<file path="config.mk">
export PLATFORM = asap7
export DESIGN_NAME = branch_control
export DESIGN_NICKNAME = d
export VERILOG_FILES = /design/src/rtl/branch_pkg.sv /design/src/rtl/cond_eval.sv /design/src/rtl/branch_control.sv
export SDC_FILE = /design/constraint.sdc
export NUM_CORES = 1
export LEC_CHECK = 0
export BUFFER_PORTS_ARGS = -buffer_cell BUFx2_ASAP7_75t_R
export CAP_MARGIN = 30
export CORE_MARGIN = 1
export CORE_UTILIZATION = 55
export CORNER = TC
export CTS_CLUSTER_DIAMETER = 50
export DETAILED_ROUTE_END_ITERATION = 10
export PLACE_DENSITY = 0.82
export SYNTH_ARGS = -nofsm -noshare
export SYNTH_HDL_FRONTEND = slang
export SYNTH_SLANG_ARGS = --single-unit
</file>
<file path="constraint.sdc">
# times in ps, capacitances in fF
create_clock -name clk -period 560 [get_ports clk]
set_input_delay 0 -clock clk [delete_from_list [all_inputs] [get_ports clk]]
set_output_delay 0 -clock clk [all_outputs]
set_load 2 [all_outputs]
</file>
<file path="src/rtl/branch_pkg.sv">
// Shared definitions for the branch resolution path.
//   - condition-code encodings (COND_NE .. COND_UN)
//   - bit positions of Z/V/N inside the registered flag vector
//   - halt state machine encoding
package branch_pkg;

  localparam logic [2:0] COND_NE = 3'b000;
  localparam logic [2:0] COND_EQ = 3'b001;
  localparam logic [2:0] COND_GT = 3'b010;
  localparam logic [2:0] COND_LT = 3'b011;
  localparam logic [2:0] COND_GE = 3'b100;
  localparam logic [2:0] COND_LE = 3'b101;
  localparam logic [2:0] COND_OV = 3'b110;
  localparam logic [2:0] COND_UN = 3'b111;

  localparam int unsigned FLAG_Z = 0;
  localparam int unsigned FLAG_V = 1;
  localparam int unsigned FLAG_N = 2;

  typedef enum logic {
    ST_RUN    = 1'b0,
    ST_HALTED = 1'b1
  } state_t;

endpackage

</file>
<file path="src/rtl/cond_eval.sv">
// Combinational branch-condition evaluator.
// Ports:
//   flags     in  3  registered flags {N, V, Z}
//   cond      in  3  condition code
//   cond_true out 1  condition holds for the given flags
module cond_eval
  import branch_pkg::*;
(
  input  logic [2:0] flags,
  input  logic [2:0] cond,
  output logic       cond_true
);

  logic z, v, n;

  assign z = flags[FLAG_Z];
  assign v = flags[FLAG_V];
  assign n = flags[FLAG_N];

  always_comb begin
    cond_true = 1'b0;
    unique case (cond)
      COND_NE: cond_true = !z;
      COND_EQ: cond_true = z;
      COND_GT: cond_true = !z && !n;
      COND_LT: cond_true = n;
      COND_GE: cond_true = z || (!z && !n);
      COND_LE: cond_true = n || z;
      COND_OV: cond_true = v;
      COND_UN: cond_true = 1'b1;
      default: cond_true = 1'b0;
    endcase
  end

endmodule

</file>
<file path="src/rtl/branch_control.sv">
// Program counter, branch resolution, halt state machine and taken-branch
// counter for the single-cycle processor.
// Ports:
//   clk, rst_n   clock (rising edge), asynchronous active-low reset
//   flags        registered flags {N, V, Z}
//   br_en        current instruction is B (PC-relative)
//   br_reg       current instruction is BR (register target)
//   cond         branch condition code
//   imm          signed halfword offset for B
//   reg_target   target address for BR (bit0 ignored)
//   halt         current instruction is HLT
//   stall        freeze PC, state and counter this cycle
//   pc           current fetch address
//   pc_plus2     pc + 2 (combinational)
//   taken        current branch is taken (combinational)
//   halted       high while in the HALTED state
//   taken_cnt    saturating count of committed taken branches
module branch_control
  import branch_pkg::*;
#(
  parameter int unsigned      WIDTH    = 16,
  parameter int unsigned      IMM_W    = 9,
  parameter logic [WIDTH-1:0] RESET_PC = 16'h0000,
  parameter int unsigned      CNT_W    = 16
) (
  input  logic             clk,
  input  logic             rst_n,
  input  logic [2:0]       flags,
  input  logic             br_en,
  input  logic             br_reg,
  input  logic [2:0]       cond,
  input  logic [IMM_W-1:0] imm,
  input  logic [WIDTH-1:0] reg_target,
  input  logic             halt,
  input  logic             stall,
  output logic [WIDTH-1:0] pc,
  output logic [WIDTH-1:0] pc_plus2,
  output logic             taken,
  output logic             halted,
  output logic [CNT_W-1:0] taken_cnt
);

  state_t           state_q, state_d;
  logic [WIDTH-1:0] pc_d;
  logic [CNT_W-1:0] cnt_d;
  logic             cond_true;
  logic [WIDTH-1:0] imm_ext;
  logic [WIDTH-1:0] b_target;
  logic [WIDTH-1:0] br_target;

  cond_eval u_cond_eval (
    .flags     (flags),
    .cond      (cond),
    .cond_true (cond_true)
  );

  assign pc_plus2  = pc + WIDTH'(2);
  assign taken     = (br_en || br_reg) && cond_true && (state_q == ST_RUN);
  assign imm_ext   = {{(WIDTH-IMM_W){imm[IMM_W-1]}}, imm};
  // Offset is in halfwords; shifting the sign-extended value keeps the sign.
  assign b_target  = pc_plus2 + {imm_ext[WIDTH-2:0], 1'b0};
  assign br_target = {reg_target[WIDTH-1:1], 1'b0};
  assign halted    = (state_q == ST_HALTED);

  always_comb begin
    state_d = state_q;
    pc_d    = pc;
    cnt_d   = taken_cnt;
    if (state_q == ST_HALTED) begin
      pc_d = pc;
    end else if (stall) begin
      pc_d = pc;
    end else if (halt) begin
      state_d = ST_HALTED;
    end else if (br_reg && taken) begin
      pc_d = br_target;
      if (taken_cnt != '1) cnt_d = taken_cnt + CNT_W'(1);
    end else if (br_en && taken) begin
      pc_d = b_target;
      if (taken_cnt != '1) cnt_d = taken_cnt + CNT_W'(1);
    end else begin
      pc_d = pc_plus2;
    end
  end

  always_ff @(posedge clk or negedge rst_n) begin
    if (!rst_n) begin
      state_q   <= ST_RUN;
      pc        <= RESET_PC;
      taken_cnt <= '0;
    end else begin
      state_q   <= state_d;
      pc        <= pc_d;
      taken_cnt <= cnt_d;
    end
  end

endmodule

</file>
# Word-level counts from Yosys, hierarchy flattened
# Cells that the tools add are included.
# word_totals
reg_bits	33
elab_cells	40
input_bits	37
# classes
n_bitwise	3
n_addsub	3
n_reduce_logical	14
muxes	9
n_eq_ne	8
# ops
op	count
2-to-1 mux 16 bit	5
adder 16 x 1 -> 16 bit (second input constant)	1
adder 16 bit	1
adder 16 x 2 -> 16 bit (second input constant)	1
inequality test 16 bit (second input constant)	1
equality test 3 bit (second input constant)	4
one-hot mux 1 bit (8 select lines)	1
equality test 3 x 2 -> 1 bit (second input constant)	2
logical AND 1 bit	5
AND reduction 4 bit	1
equality test 3 x 1 -> 1 bit (second input constant)	1
zero test 3 bit	1
logical OR 1 bit	3
2-to-1 mux 1 bit	3
inverter 1 bit	3
AND reduction 3 bit	1
zero test 1 bit	2
nonzero test 2 bit	1

# Longest topological paths before layout
# Gate-level depths: netlist of run 1.
# logic_depth
ltp_word	9
mapped_depth	14
mapped_depth_nobuf	13

# Hierarchy
# From an unflattened synthesis of run 1, not the netlist that was laid out.
# unflattened
hier_cells	375
hier_area_um2	46.321
# by_module_without_submodules
mod	seq_area_each_um2	cells_per_inst	area_per_inst_um2	instances
branch_control	12.131	362	45.198	1
cond_eval	0.000	13	1.123	1

# Worst setup path after synthesis of run 1
# No wires, ideal clock.
# synth_path
path_type	register -> register
startpoint	register pc[1]
endpoint	register pc[12]
required_time_ps	540.3
slack_ps	34.1
n_path_buf	1
path_stages_with_launch	15
t_arrival_ps	506.2
period_less_slack_ps	525.9
cell_sequence	DFFASRHQNx1 > BUFx4f > XNOR2x2 > FAx1 > FAx1 > INVx1 > OR3x1 > OA211x2 > OAI21x1 > AO21x1 > AO221x1 > OR4x1 > AO211x2 > OA21x2 > OA211x2
# synth_between
elab_chain_cells	4
# synth_lines
element	line	rtl
start, declared	branch_control.sv:36	output logic [WIDTH-1:0] pc,
start signal, assigned	branch_control.sv:93	pc <= pc_d;
adder 16 x 2 -> 16 bit (*)	branch_control.sv:57	assign pc_plus2 = pc + WIDTH'(2);
adder 16 bit	branch_control.sv:61	assign b_target = pc_plus2 + {imm_ext[WIDTH-2:0], 1'b0};
2-to-1 mux 16 bit (*)	branch_control.sv:78	end else if (br_en && taken) begin
2-to-1 mux 16 bit (*)	branch_control.sv:75	end else if (br_reg && taken) begin
# Mark *: on every way between the ends. The rest lies on a longest branch, timed or not.
# A chain may end at the register's enable or synchronous reset.

# Final worst setup path of run 1
# layout_path
startpoint	register pc[1]
endpoint	register pc[14]
# The elaborated chain is that of the path after synthesis.

==> flow_summary.json, run 1 <==
{
  "setup_viol": 0,
  "proportion_of_synthesized_chip_area_in_sequential_cells_pct": 26.62,
  "grt_setup_unrepaired": "no",
  "post_synth_inst_count": 364,
  "synth.top_cell.area_share_pct": 26.62,
  "critPathMaxStageDelay_ps": 90,
  "timing_worst_setup_path_type": "reg2reg",
  "initial_core_util_pct": 56.37,
  "synth_area_leader_cell": "DFFASRHQNx1",
  "route.antenna.remaining_nets": 0,
  "cp_data_required_time_ps": 597,
  "gpl.final_weighted_congestion": 0.5777,
  "groute.usage.overall_pct": 10.36,
  "top_level_ports": 87,
  "post_cts_resized": 0,
  "core.rowCount": 33,
  "finalMaxSlewViolations": 0,
  "clk_transition_reported_paths_ps": 37,
  "clock-sinks": 32,
  "core_area_um2": 80.83,
  "finalSetupTns_ps": 0,
  "drt_drc_violations_left": 0,
  "r2r_start": "pc[1]$_DFFE_PN0P_",
  "critical_path.top_delay_family": "compound AO/OA/AOI/OAI gates",
  "outcome": "finished, violations left",
  "cts-root-to-sink-buffers": 2,
  "synth.cells.most_frequent": "INVx1, DFFASRHQNx1, XNOR2x2",
  "yosysWarnings": 1,
  "io_buffers": 83,
  "drive_gt1_share_pct": 45.60,
  "finalHoldViolations": 3,
  "first_global_vias": 3829,
  "fillers": 462,
  "crit_path_max_fo": 6,
  "route.detailed.vias_per_inst": 6.839,
  "first_pass_grt_wire_length_um": 1679,
  "ys_ff_latch": 32,
  "hpwlAfterDp_um": 776.8,
  "cts_buffers": 5,
  "finalCritPeriodShare_pct": 93.55,
  "drt_pass1_iterations": 4,
  "post_drt_wl_per_cell_um": 1.809,
  "peakVddDrop_mv": 1.364,
  "powerDensity_mw_per_mm2": 4241,
  "seqCellArea_um2": 12.13,
  "place_worst_setup_slack_ps": 46.42,
  "num_vias": 3871,
  "area_growth_synth_to_finish_pct": 23.55,
  "yosys-top-cells-area": "DFFASRHQNx1, XNOR2x2, INVx1",
  "routed_wl_um": 1024,
  "ys_async_sr_fraction_pct": 100.0,
  "clock_tree.root_cell": "BUFx2",
  "dp_cells": 533,
  "worstPathBufferInverterCount": 1,
  "cp-start-kind": "flop",
  "path_class_of_the_lowest_slack_min_delay_path": "in2async",
  "final_net_count": 538,
  "cts-htree-levels": 2,
  "tritoncts": "built",
  "floorplan.die.height_um": 11.10,
  "static-leakage-power_uw": 0.04623,
  "top_flip_flop_cell_by_instance_count_after_synthesis": "DFFASRHQNx1",
  "drt_iter0_markers": 56,
  "globalRouteOverflowTotal": 0,
  "pin_count_of_the_biggest_net_entering_global_routing": 33,
  "ff2ff_setup_slack_ps": 36,
  "diodes": 0,
  "timing.rr.end": "pc[14]$_DFFE_PN0P_",
  "post-route-min-period_ps": 523.9,
  "die_area_um2": 123.2,
  "synth.distinct_cells": 44,
  "maxClockFrequency_mhz": 1909,
  "finClkSkew_ps": 5.571,
  "setup_slack_ps": 36.14,
  "violations_in_the_final_reports": "negative hold slack",
  "setup.worst_path.end_class": "flop",
  "timing_worst_slew_pin_value_ps": 167.5,
  "mappedNetlistArea_um2": 45.56,
  "whs_ps": -0.3790,
  "synth.most_common_cell": "INVx1",
  "multiInputGateArea_um2": 29.42,
  "reg2regPathDepth": 12,
  "cp_data_arrival_time_ps": 561,
  "maxcap_viol_count": 0,
  "slowest_stage": "DFFASRHQNx1",
  "die_w_um": 11.10,
  "synth.avg_cell_area_um2": 0.1252,
  "path_cells": "XNOR2x2, FAx1, FAx1, INVx1, MAJx2, AOI221x1, AO21x1, AO221x1, OR5x1, AO21x1, NAND2x1, AND3x1",
  "worst_skew_pair.late_latency_ps": 54,
  "finalNonFillerCells": 566,
  "slew_headroom_pct": 47.67
}
placed cells by master, fill, tap and decap left out, types with 8 or more instances in the layout:
master / count
TIEHIx1: 32
NAND2x1: 19
DFFASRHQNx1: 32
AOI21x1: 8
OR3x1: 23
BUFx2: 113
OR4x1: 14
INVx1: 49
OA21x2: 20
OA211x2: 15
OR2x2: 10
OAI21x1: 10
AO21x1: 22
AND3x1: 15
AND2x2: 14
XNOR2x2: 29
NOR2x1: 16
layer usage:
layer | wire length, um | vias up | track usage [%]
M7 | 0 | - | 0
M6 | 0 | 0 | 0
M5 | 44 | 0 | 3.106
M4 | 103 | 49 | 3.154
M3 | 524 | 270 | 22.40
M2 | 352 | 2065 | 21.49
M1 | - | 1487 | -
kinds of logic after synthesis:
logic type      synth area share (%)
flops                          26.62
compound gates                 24.13
simple gates                   26.02
fa+ha+maj                      2.048
xor+xnor                       12.38
buf+inv                        8.608
other cells                   0.1920
final cells by class:
cell class                      instances  area share, %
Multi-Input combinational cell        261          52.27
Inverter                               53          4.222
Clock inverter                          2         0.2849
Timing Repair Buffer                  112          14.61
Clock buffer                            6          1.010
Sequential cell                        32          21.55
Tie cell                               34          2.642
Tap cell                               66          3.419
registers in the layout, indices dropped and copies added (netlist names):
| register | cells |
|---|---|
| pc | 15 |
| halted | 1 |
| taken_cnt | 16 |
what timing repair did:
action | 4_1_cts | 5_1_grt
hold endpoints to repair | 47 | 0
hold buffers | 25 | 0
setup buffers | 0 | 0
through the flow:
step | hold WS [ps] | cell area [um2] | power, uW | utilization (%)
5_1_grt | 1.378 | 56.29 | 247.0 | 69.64
3_5_place_dp | 27.71 | 53.74 | 191.6 | 66.49
2_1_floorplan | -21.16 | 46.96 | 163.6 | -
3_3_place_gp | 27.76 | 53.74 | 189.9 | 66.49
4_1_cts | 0.7177 | 56.29 | 238.6 | 69.64
6_report | -0.3790 | 56.29 | 238.7 | 69.64
where the power goes:
group,switching [uW],internal (uW)
clock,27.0,18.2
combinational,61.5,63.1
sequential,9.62,59.3
tightest hold or removal path, delay by kind of cell:
kind	cells	cell delay [ps]
buffers and inverters	3	95
worst max-delay path by stage:
stage,startpoint,endpoint,slack [ps],depth (start not counted)
floorplan,pc[1]$_DFFE_PN0P_,pc[12]$_DFFE_PN0P_,34,14
finish,pc[1]$_DFFE_PN0P_,pc[14]$_DFFE_PN0P_,36,12
detailed placement,pc[1]$_DFFE_PN0P_,pc[14]$_DFFE_PN0P_,46,12
global placement,pc[1]$_DFFE_PN0P_,pc[14]$_DFFE_PN0P_,54,12
CTS,pc[1]$_DFFE_PN0P_,pc[14]$_DFFE_PN0P_,40,12
global route,pc[1]$_DFFE_PN0P_,pc[14]$_DFFE_PN0P_,23,12
Power figures use the tool's default switching activity.
==> inputs of run 2 (changes only) <==
CORE_MARGIN = 3   (was 1)
GPL_TIMING_DRIVEN = 0   (was default)
==> run 2 against run 1 <==
Net effect: the flow now finishes without violations; combinational power up 6%; worst hold slack better by 2.8 ps; register-to-register slack got worse by 16 ps; total power grew 0.94%; clock power fell by 5.1%; global-route usage down 4.3 points; largest power group unchanged; largest cell class unchanged; worst setup slack got worse by 16 ps.
==> flow_summary.json, run 2 (same netlist as run 1, synthesis figures left out) <==
{
  "outcome": "finished clean",
  "setup.worst_path.end_class": "flop",
  "cp-endpoint": "pc[14]$_DFFE_PN0P_",
  "finalCritPeriodShare_pct": 96.39,
  "top_level_ports": 87,
  "setup_viol": 0,
  "first_pass_grt_wire_length_um": 1816,
  "seqCellArea_um2": 12.13,
  "grtUsagem4_pct": 3.692,
  "path_class_of_the_lowest_slack_min_delay_path": "in2reg",
  "finalSetupTns_ps": 0,
  "diodes": 0,
  "maxClockFrequency_mhz": 1853,
  "path_cells": "BUFx4f, XNOR2x2, FAx1, FAx1, INVx1, MAJx2, AOI221x1, AO21x1, AO221x1, OR5x1, AO21x1, NAND2x1, AND3x1",
  "routed_wl_um": 1193,
  "drt_drc_violations_left": 0,
  "route.antenna.remaining_nets": 0,
  "globalRouteOverflowTotal": 0,
  "core.rowCount": 32,
  "r2r_start": "pc[1]$_DFFE_PN0P_",
  "cts-htree-levels": 2,
  "crit_path_max_fo": 9,
  "finalHoldViolations": 0,
  "crit_path_start": "pc[1]$_DFFE_PN0P_",
  "worst_skew_pair.late_latency_ps": 51,
  "gr-max-usage-layer": "M3",
  "gr-usage-m2_pct": 12.04,
  "first_global_vias": 3541,
  "finalMaxSlewViolations": 0,
  "powerDensity_mw_per_mm2": 4216,
  "floorplan.die.height_um": 15.10,
  "maxcap_viol_count": 0,
  "die_area_um2": 228.0,
  "groute.usage.overall_pct": 6.099,
  "ff2ff_setup_slack_ps": 20,
  "tritoncts": "built",
  "drive_gt1_share_pct": 46.35,
  "whs_ps": 2.395,
  "top_register": "taken_cnt",
  "static-leakage-power_uw": 0.04853,
  "layout.cells.most_common_list": "BUFx2, INVx1, DFFASRHQNx1, TIEHIx1, XNOR2x2",
  "clk_transition_reported_paths_ps": 30,
  "path_depth": 13,
  "fillers": 446,
  "slew_headroom_pct": 54.65,
  "post-route-min-period_ps": 539.8,
  "post_cts_resized": 0,
  "largest_register_ff_count": 16,
  "cts_buffers": 5,
  "core_area_um2": 78.38,
  "peakVddDrop_mv": 1.270,
  "cp_data_required_time_ps": 593,
  "slowest_stage": "DFFASRHQNx1",
  "drt_pass1_iterations": 4,
  "multiInputGateArea_um2": 29.42,
  "clock-sinks": 32,
  "hpwlAfterDp_um": 985.6,
  "cp-start-kind": "flop",
  "cp_data_arrival_time_ps": 573,
  "drt_iter0_markers": 96,
  "grt_setup_unrepaired": "no",
  "timing_worst_setup_path_type": "reg2reg",
  "timing_worst_slew_pin_value_ps": 145.1,
  "final_net_count": 546,
  "post_drt_wl_per_cell_um": 2.089,
  "timing.rr.end": "pc[14]$_DFFE_PN0P_",
  "die_w_um": 15.10,
  "most_common_cell_after_layout_fill_and_taps_aside": "BUFx2",
  "initial_core_util_pct": 58.13,
  "cts-root-to-sink-buffers": 2,
  "reg2regPathDepth": 13,
  "pin_count_of_the_biggest_net_entering_global_routing": 33,
  "io_buffers": 83,
  "m3_usage_pct": 12.20,
  "clock_tree.root_cell": "BUFx2",
  "finClkSkew_ps": 4.167,
  "num_vias": 3880,
  "critical_path.top_delay_family": "compound AO/OA/AOI/OAI gates",
  "route.detailed.vias_per_inst": 6.795,
  "gpl.final_weighted_congestion": 0.5900,
  "critPathMaxStageDelay_ps": 66,
  "area_growth_synth_to_finish_pct": 25.44,
  "worstPathBufferInverterCount": 2
}
-- run 2: how the worst min path moves through the flow --
stage,start,endpoint,cells after the start
final,imm[0],pc[1]$_DFFE_PN0P_,4
after global routing,imm[0],pc[1]$_DFFE_PN0P_,4
after floorplan,rst_n,halted$_DFF_PN0_,0
after global placement,halt,halted$_DFF_PN0_,2
after CTS,reg_target[12],pc[12]$_DFFE_PN0P_,3
after detailed placement,halt,halted$_DFF_PN0_,2
-- run 2: metal layers --
layer / share of wire [%] / routed length, um
M3: 48 / 567
M2: 33 / 388
M5: 4.4 / 52
M7: 0 / 0
M4: 16 / 185
M6: 0 / 0
-- run 2: what timing repair did --
action,in CTS,in global routing
setup buffers,0,2
hold buffers,16,3
endpoints found under the setup margin,0,3
endpoints found under the hold margin,40,3
-- run 2: area by class of cell --
class	count	share of cell area [%]
Timing Repair Buffer	104	13.32
Inverter	53	4.158
Tap cell	64	3.265
Buffer	16	2.704
Multi-Input combinational cell	261	51.48
Tie cell	34	2.602
Clock buffer	7	1.250
Sequential cell	32	21.22
-- run 2: worst reg2reg max path: stages, from the launching register on --
cell and delay, ps:
DFFASRHQNx1 66, BUFx4f 29, XNOR2x2 45, FAx1 45, FAx1 40, INVx1 29
MAJx2 35, AOI221x1 34, AO21x1 44, AO221x1 39, OR5x1 48, AO21x1 28
NAND2x1 16, AND3x1 25
-- run 2: per-stage QoR --
step / util, % / power [uW] / instances / instance area [um2] / worst slack (ps)
2_1_floorplan: - / 163.6 / 396 / 46.96 / 34.06
3_5_place_dp: 70.01 / 195.4 / 543 / 54.88 / 9.897
3_3_place_gp: 70.01 / 193.9 / 543 / 54.88 / 21.19
5_1_grt: 72.92 / 250.2 / 571 / 57.15 / 5.120
6_report: 72.92 / 241.0 / 571 / 57.15 / 20.19
4_1_cts: 72.41 / 239.1 / 566 / 56.76 / 4.014
-- run 2: where the power goes --
| group | switching [uW] | leakage [uW] | internal (uW) |
|---|---|---|---|
| Sequential | 6.47 | 0.00558 | 59.5 |
| Combinational | 66.8 | 0.0421 | 65.3 |
| Clock | 21.9 | 0.000819 | 21.0 |
==> inputs of run 3 (changes only) <==
clock period = 530 ps   (was 560 ps; I/O delays follow)
==> run 3 against run 2 <==
Net effect: clock power grew 5.1%; count of clock-buffer cells in the layout is the same; global-route usage is essentially flat; worst hold slack worse by 0.29 ps; critical endpoint unchanged.
==> flow_summary.json, run 3 (same netlist as run 1, synthesis figures left out) <==
{
  "critPathMaxStageDelay_ps": 68,
  "multiInputGateArea_um2": 29.44,
  "timing_worst_slew_pin_value_ps": 146.6,
  "first_global_vias": 3556,
  "drt_drc_violations_left": 0,
  "maxcap_viol_count": 0,
  "slowest_stage": "DFFASRHQNx1",
  "route.detailed.vias_per_inst": 6.840,
  "pin_count_of_the_biggest_net_entering_global_routing": 33,
  "crit_path_start": "pc[1]$_DFFE_PN0P_",
  "finalHoldViolations": 0,
  "static-leakage-power_uw": 0.04918,
  "worstHoldStart": "imm[0]",
  "seqCellArea_um2": 12.13,
  "die_area_um2": 228.0,
  "top_register": "taken_cnt",
  "maxClockFrequency_mhz": 1940,
  "cts-htree-levels": 2,
  "cp_data_arrival_time_ps": 549,
  "route.antenna.remaining_nets": 0,
  "core_area_um2": 78.38,
  "timing.rr.end": "pc[14]$_DFFE_PN0P_",
  "drive_gt1_share_pct": 46.97,
  "core.rowCount": 32,
  "diodes": 0,
  "cts-root-to-sink-buffers": 2,
  "final_core_util_pct": 73.42,
  "timing.critical_path.mode_cell": "FAx1",
  "m3_wirelength_um": 578,
  "die_w_um": 15.10,
  "path_class_of_the_lowest_slack_min_delay_path": "in2reg",
  "outcome": "finished clean",
  "critical_path.top_delay_family": "compound AO/OA/AOI/OAI gates",
  "post_drt_wl_per_cell_um": 2.096,
  "finClkSkew_ps": 4.407,
  "tritoncts": "built",
  "layout.cells.most_common_list": "BUFx2, INVx1, DFFASRHQNx1, TIEHIx1, XNOR2x2",
  "dp_cells": 543,
  "cts_buffers": 5,
  "top_level_ports": 87,
  "clock-sinks": 32,
  "cp_data_required_time_ps": 563,
  "groute.usage.overall_pct": 6.114,
  "hpwlAfterDp_um": 985.6,
  "worstPathBufferInverterCount": 2,
  "worst_skew_pair.late_latency_ps": 51,
  "m2_length_um": 389,
  "globalRouteOverflowTotal": 0,
  "cp-start-kind": "flop",
  "floorplan.die.height_um": 15.10,
  "timing_worst_setup_path_type": "reg2reg",
  "setup_viol": 0,
  "reg2regPathDepth": 13,
  "r2r_start": "pc[1]$_DFFE_PN0P_",
  "slew_headroom_pct": 54.19,
  "area_growth_synth_to_finish_pct": 26.31,
  "path_cells": "BUFx6f, XNOR2x2, FAx1, FAx1, INVx1, MAJx2, AOI221x1, AO21x2, AO221x1, OR5x1, AO21x1, NAND2x1, AND3x1",
  "most_common_cell_after_layout_fill_and_taps_aside": "BUFx2",
  "crit_path_max_fo": 6,
  "finalNonFillerCells": 575,
  "grt_setup_unrepaired": "no",
  "finalMaxSlewViolations": 0,
  "clock_tree.root_cell": "BUFx2",
  "final_net_count": 550,
  "clk_transition_reported_paths_ps": 30,
  "hold_path_end": "pc[1]$_DFFE_PN0P_",
  "num_vias": 3933,
  "post-route-min-period_ps": 515.4,
  "drt_pass1_iterations": 4,
  "powerDensity_mw_per_mm2": 4479,
  "fillers": 439,
  "routed_wl_um": 1205,
  "whs_ps": 2.104,
  "first_pass_grt_wire_length_um": 1818,
  "largest_register_ff_count": 16,
  "setup.worst_path.end_class": "flop",
  "initial_core_util_pct": 58.13,
  "finalCritPeriodShare_pct": 97.25,
  "peakVddDrop_mv": 1.347,
  "m4_wirelength_um": 185,
  "drt_iter0_markers": 82,
  "ff2ff_setup_slack_ps": 15,
  "io_buffers": 83,
  "hold_path_depth": 4,
  "gpl.final_weighted_congestion": 0.5900
}
[run 3: cell count changes in the layout (fill, tap and decap cells not counted), sizes merged]
cell,change
BUF,+4
[run 3: through the flow]
| stage | total power, uW | setup TNS (ps) | instance area, um2 | worst slack [ps] |
|---|---|---|---|---|
| after CTS | 253.9 | 0 | 56.85 | 0.06117 |
| final | 257.8 | 0 | 57.55 | 14.59 |
| after global placement | 204.9 | -23.06 | 54.88 | -8.807 |
| after floorplan | 172.8 | 0 | 46.96 | 4.060 |
| after detailed placement | 206.5 | -49.39 | 54.88 | -20.10 |
| after global routing | 267.6 | 0 | 57.55 | 2.081 |
[run 3: cell type report]
class / instances / share of cell area (%)
inverter: 53 / 4.130
sequential: 32 / 21.08
buffer: 16 / 2.736
tie: 34 / 2.584
timing repair buffer: 108 / 13.83
tap: 64 / 3.243
clock buffer: 7 / 1.241
multi-input combinational: 261 / 51.15
[run 3: worst max-delay path by stage]
stage	end	slack (ps)	depth (start not counted)
6_report	pc[14]$_DFFE_PN0P_	15	13
5_1_grt	pc[14]$_DFFE_PN0P_	2	13
4_1_cts	pc[14]$_DFFE_PN0P_	0.06	13
3_5_place_dp	pc[14]$_DFFE_PN0P_	-20	13
3_3_place_gp	pc[14]$_DFFE_PN0P_	-9	13
2_1_floorplan	pc[12]$_DFFE_PN0P_	4	14
[run 3: what timing repair did]
item | 4_1_cts | 5_1_grt
hold buffers | 16 | 3
setup buffers | 1 | 5
gates resized for setup | 0 | 2
setup endpoints to repair | 3 | 3
endpoints found under the hold margin | 40 | 3
pin swaps | 1 | 4
[run 3: report_power, final]
group	internal [uW]	leakage [uW]	switching, uW
clock network	22.2	0.000819	23.0
registers	62.8	0.00558	6.90
logic	71.6	0.0428	71.2
total	157	0.0492	101
[run 3: tightest hold or removal path: cells and delay by family]
family,cells,cell delay [ps]
and+or+nand+nor,1,15
buffers and inverters,1,18
AOI/OAI and AO/OA,2,38
[run 3: per-layer routing]
layer	GRT usage [%]	up-vias	part of all wire, %
M1	-	1509	-
M2	12.00	2089	32
M3	12.28	282	48
M4	3.726	53	15
M5	1.726	0	4.2
M6	0	0	0
M7	0	-	0
